==> config.mk <==
export PLATFORM = asap7
export DESIGN_NAME = pic_interrupt_control
export DESIGN_NICKNAME = d
export VERILOG_FILES = /design/src/rtl/pic_interrupt_control.sv
export SDC_FILE = /design/constraint.sdc
export NUM_CORES = 1
export LEC_CHECK = 0
export BUFFER_PORTS_ARGS = -buffer_cell BUFx2_ASAP7_75t_R
export CELL_PAD_IN_SITES_DETAIL_PLACEMENT = 1
export CELL_PAD_IN_SITES_GLOBAL_PLACEMENT = 2
export CORE_MARGIN = 1
export CORE_UTILIZATION = 40
export CORNER = TC
export DETAILED_ROUTE_END_ITERATION = 8
export GPL_TIMING_DRIVEN = 0
export HOLD_SLACK_MARGIN = 3.0
export PLACE_DENSITY_LB_ADDON = 0.25
export SYNTH_ARGS = -nofsm -noshare
export SYNTH_HDL_FRONTEND = slang
export SYNTH_SLANG_ARGS = --single-unit
==> constraint.sdc <==
# times in ps, capacitances in fF
create_clock -name clk -period 1170 [get_ports clk]
set_input_delay 117 -clock clk [delete_from_list [all_inputs] [get_ports clk]]
set_output_delay 117 -clock clk [all_outputs]
set_load 0.5 [all_outputs]
==> src/rtl/pic_interrupt_control.sv <==
// -----------------------------------------------------------------------------
// pic_interrupt_control
//
// Interrupt control stage of an 8259-style PIC, downstream of the priority
// resolver. It runs the 8086-mode two-pulse INTA handshake, owns the
// in-service register and EOI processing, and feeds the isr and rotation
// point back to the resolver.
//
// Ports:
//   clk                  system clock, rising edge
//   rst_n                asynchronous active-low reset
//   interrupt_vector_i   one-hot request from the resolver, 0 = none
//   inta_n_i             CPU acknowledge, active low, synchronous to clk
//   vector_base_i        ICW2 T7..T3
//   eoi_i                one-cycle EOI command strobe
//   specific_eoi_i       1 = clear eoi_level_i, 0 = non-specific EOI
//   eoi_level_i          level addressed by a specific EOI
//   rotate_on_eoi_i      rotate lowest priority to the cleared level
//   int_o                interrupt request to the CPU
//   isr_o                in-service register
//   priority_rotate_o    current lowest-priority level
//   clear_irr_o          one-cycle one-hot pulse clearing the serviced IRR bit
//   data_out_o           vector byte
//   data_out_en_o        data bus drive enable
//
// Build option:
//   AUTO_EOI_EN  when defined, the rise ending the second INTA pulse clears
//                the in-service bit of the acknowledged level.
// -----------------------------------------------------------------------------
module pic_interrupt_control #(
  parameter int VECTOR_W = 8
) (
  input  logic                clk,
  input  logic                rst_n,
  input  logic [VECTOR_W-1:0] interrupt_vector_i,
  input  logic                inta_n_i,
  input  logic [4:0]          vector_base_i,
  input  logic                eoi_i,
  input  logic                specific_eoi_i,
  input  logic [2:0]          eoi_level_i,
  input  logic                rotate_on_eoi_i,
  output logic                int_o,
  output logic [VECTOR_W-1:0] isr_o,
  output logic [2:0]          priority_rotate_o,
  output logic [VECTOR_W-1:0] clear_irr_o,
  output logic [VECTOR_W-1:0] data_out_o,
  output logic                data_out_en_o
);

  localparam logic [VECTOR_W-1:0] ONE = {{(VECTOR_W-1){1'b0}}, 1'b1};

  typedef enum logic [1:0] {
    S_IDLE = 2'd0,
    S_REQ  = 2'd1,
    S_ACK1 = 2'd2,
    S_ACK2 = 2'd3
  } state_t;

  state_t              state_q;
  logic                inta_n_q;
  logic                int_q;
  logic [VECTOR_W-1:0] isr_q;
  logic [VECTOR_W-1:0] isr_d;
  logic [2:0]          prio_q;
  logic [2:0]          prio_d;
  logic [VECTOR_W-1:0] clear_irr_q;
  logic [VECTOR_W-1:0] data_out_q;
  logic                data_out_en_q;
  logic [2:0]          level_q;
`ifdef AUTO_EOI_EN
  logic                spurious_q;
`endif

  logic                fall;
  logic                rise;
  logic                vec_any;
  logic [2:0]          req_lvl;
  logic [VECTOR_W-1:0] set_mask;
  logic                eoi_hit;
  logic [2:0]          eoi_lvl;
  logic [3:0]          rot_res;
  logic [VECTOR_W-1:0] eoi_mask;
  logic [VECTOR_W-1:0] auto_mask;

  // Index of the lowest set bit; 7 when nothing is set.
  function automatic logic [2:0] lowest_idx(input logic [VECTOR_W-1:0] v);
    lowest_idx = 3'd7;
    for (int i = VECTOR_W - 1; i >= 0; i--) begin
      if (v[i]) lowest_idx = i[2:0];
    end
  endfunction

  // Non-specific EOI target: first set isr bit starting one above the
  // lowest-priority level and wrapping. Returns {found, level}.
  function automatic logic [3:0] rot_search(input logic [VECTOR_W-1:0] v,
                                            input logic [2:0]          prio);
    logic       found;
    logic [2:0] idx;
    logic [2:0] sel;
    found = 1'b0;
    sel   = 3'd0;
    for (int i = 0; i < VECTOR_W; i++) begin
      idx = prio + 3'd1 + i[2:0];
      if (!found && v[idx]) begin
        found = 1'b1;
        sel   = idx;
      end
    end
    rot_search = {found, sel};
  endfunction

  assign fall    = inta_n_q & ~inta_n_i;
  assign rise    = ~inta_n_q & inta_n_i;
  assign vec_any = |interrupt_vector_i;
  assign req_lvl = lowest_idx(interrupt_vector_i);
  assign rot_res = rot_search(isr_q, prio_q);

  always_comb begin
    set_mask = '0;
    if (state_q == S_REQ && fall && vec_any) set_mask = ONE << req_lvl;

    // EOI selection always looks at the isr before this cycle's set.
    eoi_hit = 1'b0;
    eoi_lvl = 3'd0;
    if (eoi_i) begin
      if (specific_eoi_i) begin
        eoi_hit = isr_q[eoi_level_i];
        eoi_lvl = eoi_level_i;
      end else begin
        eoi_hit = rot_res[3];
        eoi_lvl = rot_res[2:0];
      end
    end
    eoi_mask = eoi_hit ? (ONE << eoi_lvl) : '0;

    auto_mask = '0;
`ifdef AUTO_EOI_EN
    if (state_q == S_ACK2 && rise && !spurious_q) auto_mask = ONE << level_q;
`endif

    // OR-ing the set last lets a same-cycle set win over an EOI clear.
    isr_d  = (isr_q & ~eoi_mask & ~auto_mask) | set_mask;
    prio_d = (eoi_hit && rotate_on_eoi_i) ? eoi_lvl : prio_q;
  end

  always_ff @(posedge clk or negedge rst_n) begin
    if (!rst_n) begin
      state_q       <= S_IDLE;
      inta_n_q      <= 1'b1;
      int_q         <= 1'b0;
      isr_q         <= '0;
      prio_q        <= 3'd7;
      clear_irr_q   <= '0;
      data_out_q    <= '0;
      data_out_en_q <= 1'b0;
      level_q       <= 3'd7;
`ifdef AUTO_EOI_EN
      spurious_q    <= 1'b0;
`endif
    end else begin
      inta_n_q    <= inta_n_i;
      isr_q       <= isr_d;
      prio_q      <= prio_d;
      clear_irr_q <= '0;
      case (state_q)
        S_IDLE: begin
          // inta_n activity here is ignored; only a request moves us on.
          if (vec_any) begin
            int_q   <= 1'b1;
            state_q <= S_REQ;
          end
        end
        S_REQ: begin
          if (fall) begin
            int_q   <= 1'b0;
            state_q <= S_ACK1;
            if (vec_any) begin
              level_q     <= req_lvl;
              clear_irr_q <= set_mask;
`ifdef AUTO_EOI_EN
              spurious_q  <= 1'b0;
`endif
            end else begin
              // Request vanished under the acknowledge: answer with IR7.
              level_q     <= 3'd7;
`ifdef AUTO_EOI_EN
              spurious_q  <= 1'b1;
`endif
            end
          end else if (!vec_any) begin
            int_q   <= 1'b0;
            state_q <= S_IDLE;
          end
        end
        S_ACK1: begin
          // inta_n is low on entry, so a fall implies the rise already passed.
          if (fall) begin
            data_out_q    <= {vector_base_i, level_q};
            data_out_en_q <= 1'b1;
            state_q       <= S_ACK2;
          end
        end
        S_ACK2: begin
          if (rise) begin
            data_out_en_q <= 1'b0;
            state_q       <= S_IDLE;
          end
        end
        default: state_q <= S_IDLE;
      endcase
    end
  end

  assign int_o             = int_q;
  assign isr_o             = isr_q;
  assign priority_rotate_o = prio_q;
  assign clear_irr_o       = clear_irr_q;
  assign data_out_o        = data_out_q;
  assign data_out_en_o     = data_out_en_q;

endmodule
* Yosys cells after proc, flatten, opt, wreduce, memory -nomap -nowiden
Index checks and enable logic that the tools add are counted.
Operators by class: add/subtract/negate cells 8, magnitude comparators 9, equality and inequality tests 7, shifts and indexed selects 2, mux-type cells 64, bitwise operators 7, reductions and logical operators 26
Operator list (count):
- $mux 3 | 15
- $mux 8 | 5
- $lt 3x4->1 const B | 9
- $bmux 1 s3 | 9
- $mux 1 | 25
- $shl 1x3->8 const A | 2
- $mux 2 | 7
- $add 3x3->3 const B | 4
- $logic_and 1x1->1 | 10
- $and 8x8->8 | 1
- $not 8->8 | 1
- $or 8x8->8 | 1
- $pmux 2 s4 | 1
- $reduce_or 8->1 | 1
- $logic_not 1->1 | 7
- $add 3x1->3 const B | 2
- $add 3x2->3 const B | 2
- $ne 2x2->1 const B | 3
- $reduce_and 3->1 | 2
- $eq 2x2->1 const B | 2
- $pmux 1 s2 | 2
- $reduce_and 2->1 | 2
- $reduce_and 4->1 | 1
- $reduce_bool 2->1 | 2
- other kinds (5) | 7
Word-level totals: register bits after elaboration 35, input bits 22, word-level logic and storage cells 132

* Depth between registers and ports, before layout
Gate-level depths: netlist of run 1.
depth in word-level cells 32, mapped depth 11, mapped depth without buffers 9

* Worst setup path before layout of run 1
Ideal clock, no wire load.
path type reg-to-reg, start point register prio_q[0] (netlist: priority_rotate_o[0]), end point register isr_q[5] (netlist: isr_o[5]), setup time 27.4 ps, arrival 378.0 ps, setup slack 764.6 ps, stages on the path, launching flop included 10, buffers on the path 1, path through DFFASRHQNx1 > BUFx2 > OA211x2 > OR3x1 > AOI22x1 > AND5x2 > AO221x1 > OA31x2 > NOR2x1 > AOI22x1
On the way: cells in the longest elaborated chain, start to end 32, elaborated cells on any way between the ends 63, those cells by class 8 x add/sub; 1 x shift; 37 x mux; 3 x bitwise; 14 x reduce/logical
RTL lines:
- from (decl) | line 64 | logic [2:0] prio_q;
- from (signal assigned) | line 163 | prio_q <= prio_d;
- $add 3x1->3 (*) | line 103 | idx = prio + 3'd1 + i[2:0];
- branches (longest 27 deep; another with $add 3x1->3)
- $mux 8 (*) | line 134 | eoi_mask = eoi_hit ? (ONE << eoi_lvl) : '0;
- $not 8->8 (*) | line 142 | isr_d = (isr_q & ~eoi_mask & ~auto_mask) | set_mask;
- $and 8x8->8 (*) | line 142
- $or 8x8->8 (*) | line 142
- via isr_d[5] | line 63 | logic [VECTOR_W-1:0] isr_d;
- to (signal assigned) | line 162 | isr_q <= isr_d;
- to (decl) | line 62 | logic [VECTOR_W-1:0] isr_q;
Mark *: on every way through the listed nets, which the timed path passes. The select of a mux whose other input is x is not followed. A chain may end at the register's enable or synchronous reset.

* Worst setup path after layout of run 1
start point register prio_q[0] (netlist: priority_rotate_o[0]), end point register isr_q[6] (netlist: isr_o[6])
The elaborated chain is that of the path after synthesis.

==> results of run 1 <==
critical path: stages, from the launching register on:
cell         delay, ps
DFFASRHQNx1         85
BUFx2               44
OA211x2             50
OR3x1               42
AOI22x1             40
AND4x1              42
AOI211x1            47
AND2x2              44
NAND3x1             18
AO21x1              21
state kept, by name, indices dropped and copies added, names as in the netlist:
| name | count |
|---|---|
| data_out_en_o | 1 |
| int_o | 1 |
| priority_rotate_o | 3 |
| inta_n_q | 1 |
| clear_irr_o | 8 |
| level_q | 3 |
| isr_o | 8 |
| data_out_o | 8 |
| state_q | 2 |
final cells by class:
type | count | area [µm²]
Fill cell | 695 | 45.6
Multi-Input combinational cell | 205 | 21.8
Sequential cell | 35 | 13.3
Timing Repair Buffer | 50 | 3.65
Inverter | 48 | 2.13
Tap cell | 70 | 2.04
Tie cell | 35 | 1.53
Buffer | 11 | 1.11
Clock buffer | 7 | 0.642
Clock inverter | 1 | 0.0875
synthesized netlist by cell type, types with 2 or more instances:
cell	n
XNOR2x2	6
OA21x2	17
AO32x1	2
OR4x1	4
AND4x1	7
AND2x2	17
NOR2x1	12
OA31x2	2
OR2x2	7
BUFx2	8
OAI21x1	7
AOI21x1	4
INVx1	46
AO21x1	23
AOI22x1	7
OR3x1	19
OA211x2	25
NAND2x1	20
AO221x1	4
OAI22x1	2
DFFASRHQNx1	35
AND3x1	7
NAND3x1	2
INVx2	2
logic make-up (layout without fill, tap and decap cells):
kind of cell,after synthesis,count (layout),share of synthesized area
flip-flops,35,35,0.346
adder cells (fa/ha/maj),1,1,0.00342
AO/OA/AOI/OAI,98,98,0.295
AND/OR/NAND/NOR,99,99,0.242
XOR/XNOR,7,7,0.0292
other,1,35,0.00114
buffers and inverters,59,117,0.0843
per-layer routing:
layer | up-vias | share of wire | GRT usage
M2 | 1709 | 0.40 | 0.181
M1 | 1196 | - | -
M3 | 121 | 0.49 | 0.158
M6 | 0 | 0 | 0
M7 | - | 0 | 0
M5 | 0 | 0.047 | 0.0265
M4 | 42 | 0.058 | 0.0177
worst max path at each step:
stage	slack (ps)	from	to	cells after the start
2_1_floorplan	765	priority_rotate_o[0]$_DFFE_PN1P_	isr_o[5]$_DFF_PN0_	9
3_3_place_gp	724	priority_rotate_o[0]$_DFFE_PN1P_	isr_o[7]$_DFF_PN0_	9
3_5_place_dp	723	priority_rotate_o[0]$_DFFE_PN1P_	isr_o[7]$_DFF_PN0_	9
4_1_cts	713	priority_rotate_o[0]$_DFFE_PN1P_	isr_o[6]$_DFF_PN0_	9
5_1_grt	699	priority_rotate_o[0]$_DFFE_PN1P_	isr_o[6]$_DFF_PN0_	9
6_report	714	priority_rotate_o[0]$_DFFE_PN1P_	isr_o[6]$_DFF_PN0_	9
report_power, final:
part / internal (µW) / leakage (µW) / switching, µW
Sequential: 45.0 / 0.00563 / 9.33
Combinational: 99.4 / 0.0272 / 111
Clock: 9.16 / 0.000819 / 12.0
stage by stage:
stage	setup slack [ps]	area, µm²	hold WS, ps
floorplan	765	39.9	58.5
global route	699	46.3	55.4
CTS	713	46.3	57.4
global placement	724	45.6	60.7
finish	714	46.3	59.2
detailed placement	723	45.6	61.5
==> flow_summary.json, run 1 <==
{
  "firstDrtPassIters": 3,
  "p_leak_uw": 0.0337,
  "hold_start": "data_out_en_o$_DFFE_PN0P_",
  "wirelength_um": 878,
  "fp-row-count": 35,
  "timing.rr.start": "priority_rotate_o[0]$_DFFE_PN1P_",
  "finalSetupTns_ps": 0,
  "hold_viol": 0,
  "clock_sinks": 35,
  "max_freq_mhz": 2190,
  "ir_drop_v": 0.00187,
  "crit_type": "flip-flop to flip-flop",
  "drc": 0,
  "cts_made_buffers": 5,
  "drive_above_1_share": 0.393,
  "cts_tree": "built",
  "wl_m4_um": 51,
  "ys_seq_area_frac": 0.346,
  "whs_path_depth": 1,
  "grt_pass1_wl_um": 1400,
  "synth_top_area_cell": "DFFASRHQNx1",
  "hp-class": "flip-flop to flip-flop",
  "vias": 3068,
  "critPathCaptureType": "flip-flop",
  "boundaryPins": 51,
  "outcome": "finished, final reports clean",
  "worst_pin_slew_ps": 176,
  "power_density_nw_per_um2": 6180,
  "mostFrequentLayoutCells": "BUFx2, INVx1, DFFASRHQNx1, TIEHIx1, OA211x2",
  "via_per_inst": 6.64,
  "portBuffers": 50,
  "synth.ff_latch_count": 35,
  "worstPathMaxFanout": 10,
  "slew_headroom": 0.450,
  "core_area_um2": 91.9,
  "clk_pin_slew_ps": 35,
  "p_total_uw": 286,
  "syn-instance-count": 300,
  "ys.flop_type": "DFFASRHQNx1",
  "post_synth_main_area_contributors": "DFFASRHQNx1, OA211x2, AO21x1",
  "routedWlPerCell_um": 1.90,
  "crit_path_start_kind": "flip-flop",
  "dp_hpwl_um": 712,
  "post-route-period-util": 0.390,
  "grt_max_degree": 36,
  "gp_congestion": 0.546,
  "cts_setup_buffers": 0,
  "cts_root_buf": "BUFx2",
  "drt-m2-wl_um": 354,
  "postRouteAntennaNets": 0,
  "post_cts_resized": 0,
  "fin_nets": 413,
  "route.m3.wl_um": 431,
  "final_common_cell": "BUFx2",
  "synth_area_per_cell_um2": 0.128,
  "slew_violations": 0,
  "cp.arrival_ps": 490,
  "die_area_um2": 139,
  "gr-usage-all-layers": 0.0786,
  "setup_viol": 0,
  "grt_pass1_vias": 2959,
  "timing.reg2reg.setup_slack_ps": 714,
  "initial_core_util": 0.418,
  "min_to": "data_out_en_o$_DFFE_PN0P_",
  "synth_cell_types": 39,
  "yosysWarningCount": 1,
  "rsz0062_at_grt": "no",
  "clock_latency_ps": 53,
  "maxCapViolations": 0,
  "finalNonFillerCells": 462,
  "die_height_um": 11.8,
  "required_ps": 1204,
  "dp_cells": 454,
  "syn_area_um2": 38.4,
  "synth_top_area_frac": 0.346,
  "period_minus_slack_ps": 456,
  "clock_skew_ps": 6.01,
  "syn_to_final_growth_pct": 20.6,
  "postCtsHoldBufs": 0,
  "reg2regPathDepth": 9,
  "die_x_um": 11.8,
  "r2r-end": "isr_o[6]$_DFF_PN0_",
  "utilization": 0.504,
  "synth-async-reset-ratio": 1.00,
  "htree_levels": 2,
  "overflow": 0,
  "drt-initial-drc-count": 76,
  "clock_path_buffers": 2,
  "antenna_cells": 0
}
(Power assumes the default switching activity.)
==> inputs of run 2 (changes only) <==
--- a/config.mk
+++ b/config.mk
@@ -5,11 +5,12 @@
 export SDC_FILE = /design/constraint.sdc
 export NUM_CORES = 1
 export LEC_CHECK = 0
+export ABC_AREA = 1
 export BUFFER_PORTS_ARGS = -buffer_cell BUFx2_ASAP7_75t_R
 export CELL_PAD_IN_SITES_DETAIL_PLACEMENT = 1
 export CELL_PAD_IN_SITES_GLOBAL_PLACEMENT = 2
 export CORE_MARGIN = 1
-export CORE_UTILIZATION = 40
+export CORE_UTILIZATION = 33
 export CORNER = TC
 export DETAILED_ROUTE_END_ITERATION = 8
 export GPL_TIMING_DRIVEN = 0
==> constraint.sdc (replaced) <==
# times in ps, capacitances in fF
create_clock -name clk -period 410 [get_ports clk]
set_input_delay 41 -clock clk [delete_from_list [all_inputs] [get_ports clk]]
set_output_delay 41 -clock clk [all_outputs]
set_load 0.5 [all_outputs]
==> run 2 against run 1 <==
Effect of this change:
- the run now ends with setup timing unresolved
- flip-flop and latch count did not move
- synthesized cell count rose by 18%
- highest routed layer unchanged
- first-iteration DRC count fell by 64%
- register-to-register slack got worse by 730 ps
- maximum frequency rose by 6.4%
- sequential share of layout area fell by 5.5 points
- via count rose by 9.5%
==> flow_summary.json, run 2 <==
{
  "syn_area_um2": 43.1,
  "drc": 0,
  "maxCapViolations": 0,
  "worst_pin_slew_ps": 175,
  "cp.arrival_ps": 466,
  "die_area_um2": 180,
  "antenna_cells": 0,
  "yosysMostFrequentCell": "INVx1",
  "post_synth_main_area_contributors": "DFFASRHQNx1, OAI21x1, NOR2x1",
  "critPathCapture": "isr_o[4]$_DFF_PN0_",
  "synth_cell_types": 31,
  "period_minus_slack_ps": 429,
  "cts_root_buf": "BUFx4",
  "synth-async-reset-ratio": 1.00,
  "timing.rr.start": "priority_rotate_o[1]$_DFFE_PN1P_",
  "path_common_cell": "NAND2x1",
  "critPathTopFamily": "simple AND/OR/NAND/NOR gates",
  "critPathCaptureType": "flip-flop",
  "syn_to_final_growth_pct": 33.0,
  "crit_path_start_kind": "flip-flop",
  "postRouteAntennaNets": 0,
  "setup_slack_ps": -18.8,
  "fp-row-count": 42,
  "overflow": 0,
  "reg2regPathDepth": 16,
  "yosysWarningCount": 1,
  "synth.ff_latch_count": 35,
  "firstDrtPassIters": 3,
  "cts_made_buffers": 5,
  "fin_hold_ws_ps": 7.34,
  "via_per_inst": 5.82,
  "htree_levels": 2,
  "vias": 3359,
  "gr-usage-all-layers": 0.0700,
  "initial_core_util": 0.334,
  "grt_max_degree": 36,
  "worstPathMaxFanout": 7,
  "slowest_delay_ps": 66,
  "cpMaxStageDelayCell": "DFFASRHQNx1",
  "n_fill_cell": 873,
  "clock_sinks": 35,
  "clock_skew_ps": 2.80,
  "path_buf_inv": 3,
  "rsz0062_at_grt": "yes",
  "outcome": "finished, violations left",
  "dp_hpwl_um": 800,
  "die_height_um": 13.4,
  "setup_viol": 11,
  "cts_tree": "built",
  "hp-class": "primary input to flip-flop",
  "hold_viol": 0,
  "boundaryPins": 51,
  "required_ps": 447,
  "wirelength_um": 1000,
  "final_common_cell": "INVx1",
  "drt-initial-drc-count": 27,
  "drive_above_1_share": 0.327,
  "clock_latency_ps": 55,
  "timing.reg2reg.setup_slack_ps": -19,
  "fin_nets": 515,
  "slew_headroom": 0.455,
  "crit_type": "flip-flop to flip-flop",
  "path_depth": 16,
  "post-route-period-util": 1.05,
  "ys_seq_area_frac": 0.308,
  "cp-startpoint": "priority_rotate_o[1]$_DFFE_PN1P_",
  "routedWlPerCell_um": 1.74,
  "syn-instance-count": 355,
  "clock_path_buffers": 2,
  "clk_pin_slew_ps": 21,
  "grt_pass1_wl_um": 1610,
  "portBuffers": 50,
  "synth_area_per_cell_um2": 0.121,
  "violations": "setup timing",
  "ys.flop_type": "DFFASRHQNx1",
  "gp_congestion": 0.531,
  "core_area_um2": 129,
  "grt_pass1_vias": 3377,
  "path_cells": "BUFx6f > XNOR2x2 > BUFx3 > NOR2x1 > OAI21x1 > NAND2x1 > NOR2x1 > NAND3x1 > NAND2x1 > NAND2x1 > INVx1 > NAND2x1 > OAI21x1 > AOI21x1 > NOR3x1 > OAI21x1",
  "slew_violations": 0,
  "mostFrequentLayoutCells": "INVx1, BUFx2, BUFx3, DFFASRHQNx1, TIEHIx1",
  "max_freq_mhz": 2330,
  "synth_top_area_cell": "DFFASRHQNx1",
  "r2r-end": "isr_o[4]$_DFF_PN0_",
  "die_x_um": 13.4,
  "synth_top_area_frac": 0.308,
  "synthTopCellsByCount": "INVx1, NOR2x1, DFFASRHQNx1, NAND2x1, AO21x1"
}
## run 2: changes by cell type in the layout (fill, tap and decap cells not counted), sizes merged, moves of 12 or more
cell   previous run  this run
INV              49        75
OR3              20         2
OA211            25         1
BUF              68       111
NOR3              0        15
OAI21             7        32
AND2             17         5
NAND2            21        36
AOI21             4        27
NOR2             12        44
## run 2: cells by family after synthesis
logic type             after synthesis  synth area share
flip-flops                          35             0.308
AND/OR/NAND/NOR                    128             0.313
other                                1           0.00101
AO/OA/AOI/OAI                      102             0.252
buffers and inverters               82             0.100
XOR/XNOR                             7            0.0260
## run 2: layer usage
metal  track usage  vias up  wire, µm
M7               0        -         0
M4          0.0151       41        42
M1               -     1364         -
M6               0        0         0
M5          0.0237        0        38
M2           0.145     1853       385
M3           0.155      101       535
## run 2: final cells by class
class                           count  area, µm²  share of cell area
Tap cell                           84       2.45              0.0427
Clock buffer                        7      0.889              0.0155
Sequential cell                    35       13.3               0.231
Buffer                              7      0.962              0.0168
Timing Repair Buffer               97       8.09               0.141
Inverter                           75       3.44              0.0600
Multi-Input combinational cell    237       26.7               0.466
Tie cell                           35       1.53              0.0267
## run 2: per-stage QoR
step / setup WS, ps / utilization / TNS, ps / instance area (µm²) / instances
6_report: -18.8 / 0.444 / -159 / 57.3 / 577
5_1_grt: -37.0 / 0.444 / -356 / 57.3 / 577
3_3_place_gp: -46.7 / 0.393 / -419 / 50.7 / 523
3_5_place_dp: -51.3 / 0.393 / -456 / 50.7 / 523
4_1_cts: -18.4 / 0.430 / -150 / 55.5 / 558
2_1_floorplan: -12.5 / - / -71.2 / 44.6 / 389
## run 2: how the worst min path moves through the flow
stage | from | endpoint | slack (ps) | cells after the start
2_1_floorplan | rst_n | inta_n_q$_DFF_PN1_ | 14 | 0
4_1_cts | inta_n_i | inta_n_q$_DFF_PN1_ | 5 | 2
3_3_place_gp | inta_n_i | inta_n_q$_DFF_PN1_ | 51 | 1
3_5_place_dp | inta_n_i | inta_n_q$_DFF_PN1_ | 51 | 1
5_1_grt | inta_n_i | inta_n_q$_DFF_PN1_ | 4 | 2
6_report | inta_n_i | inta_n_q$_DFF_PN1_ | 7 | 2
## run 2: what timing repair did
action / 4_1_cts / 5_1_grt
setup buffers: 27 / 19
pin swaps: 36 / 18
endpoints found under the hold margin: 1 / 0
endpoints found under the setup margin: 11 / 11
gates resized for setup: 17 / 2
hold buffers: 1 / 0
Power of run 2 is not shown: default switching activity piles up to over one toggle a cycle in this logic, so the estimate is an artifact.
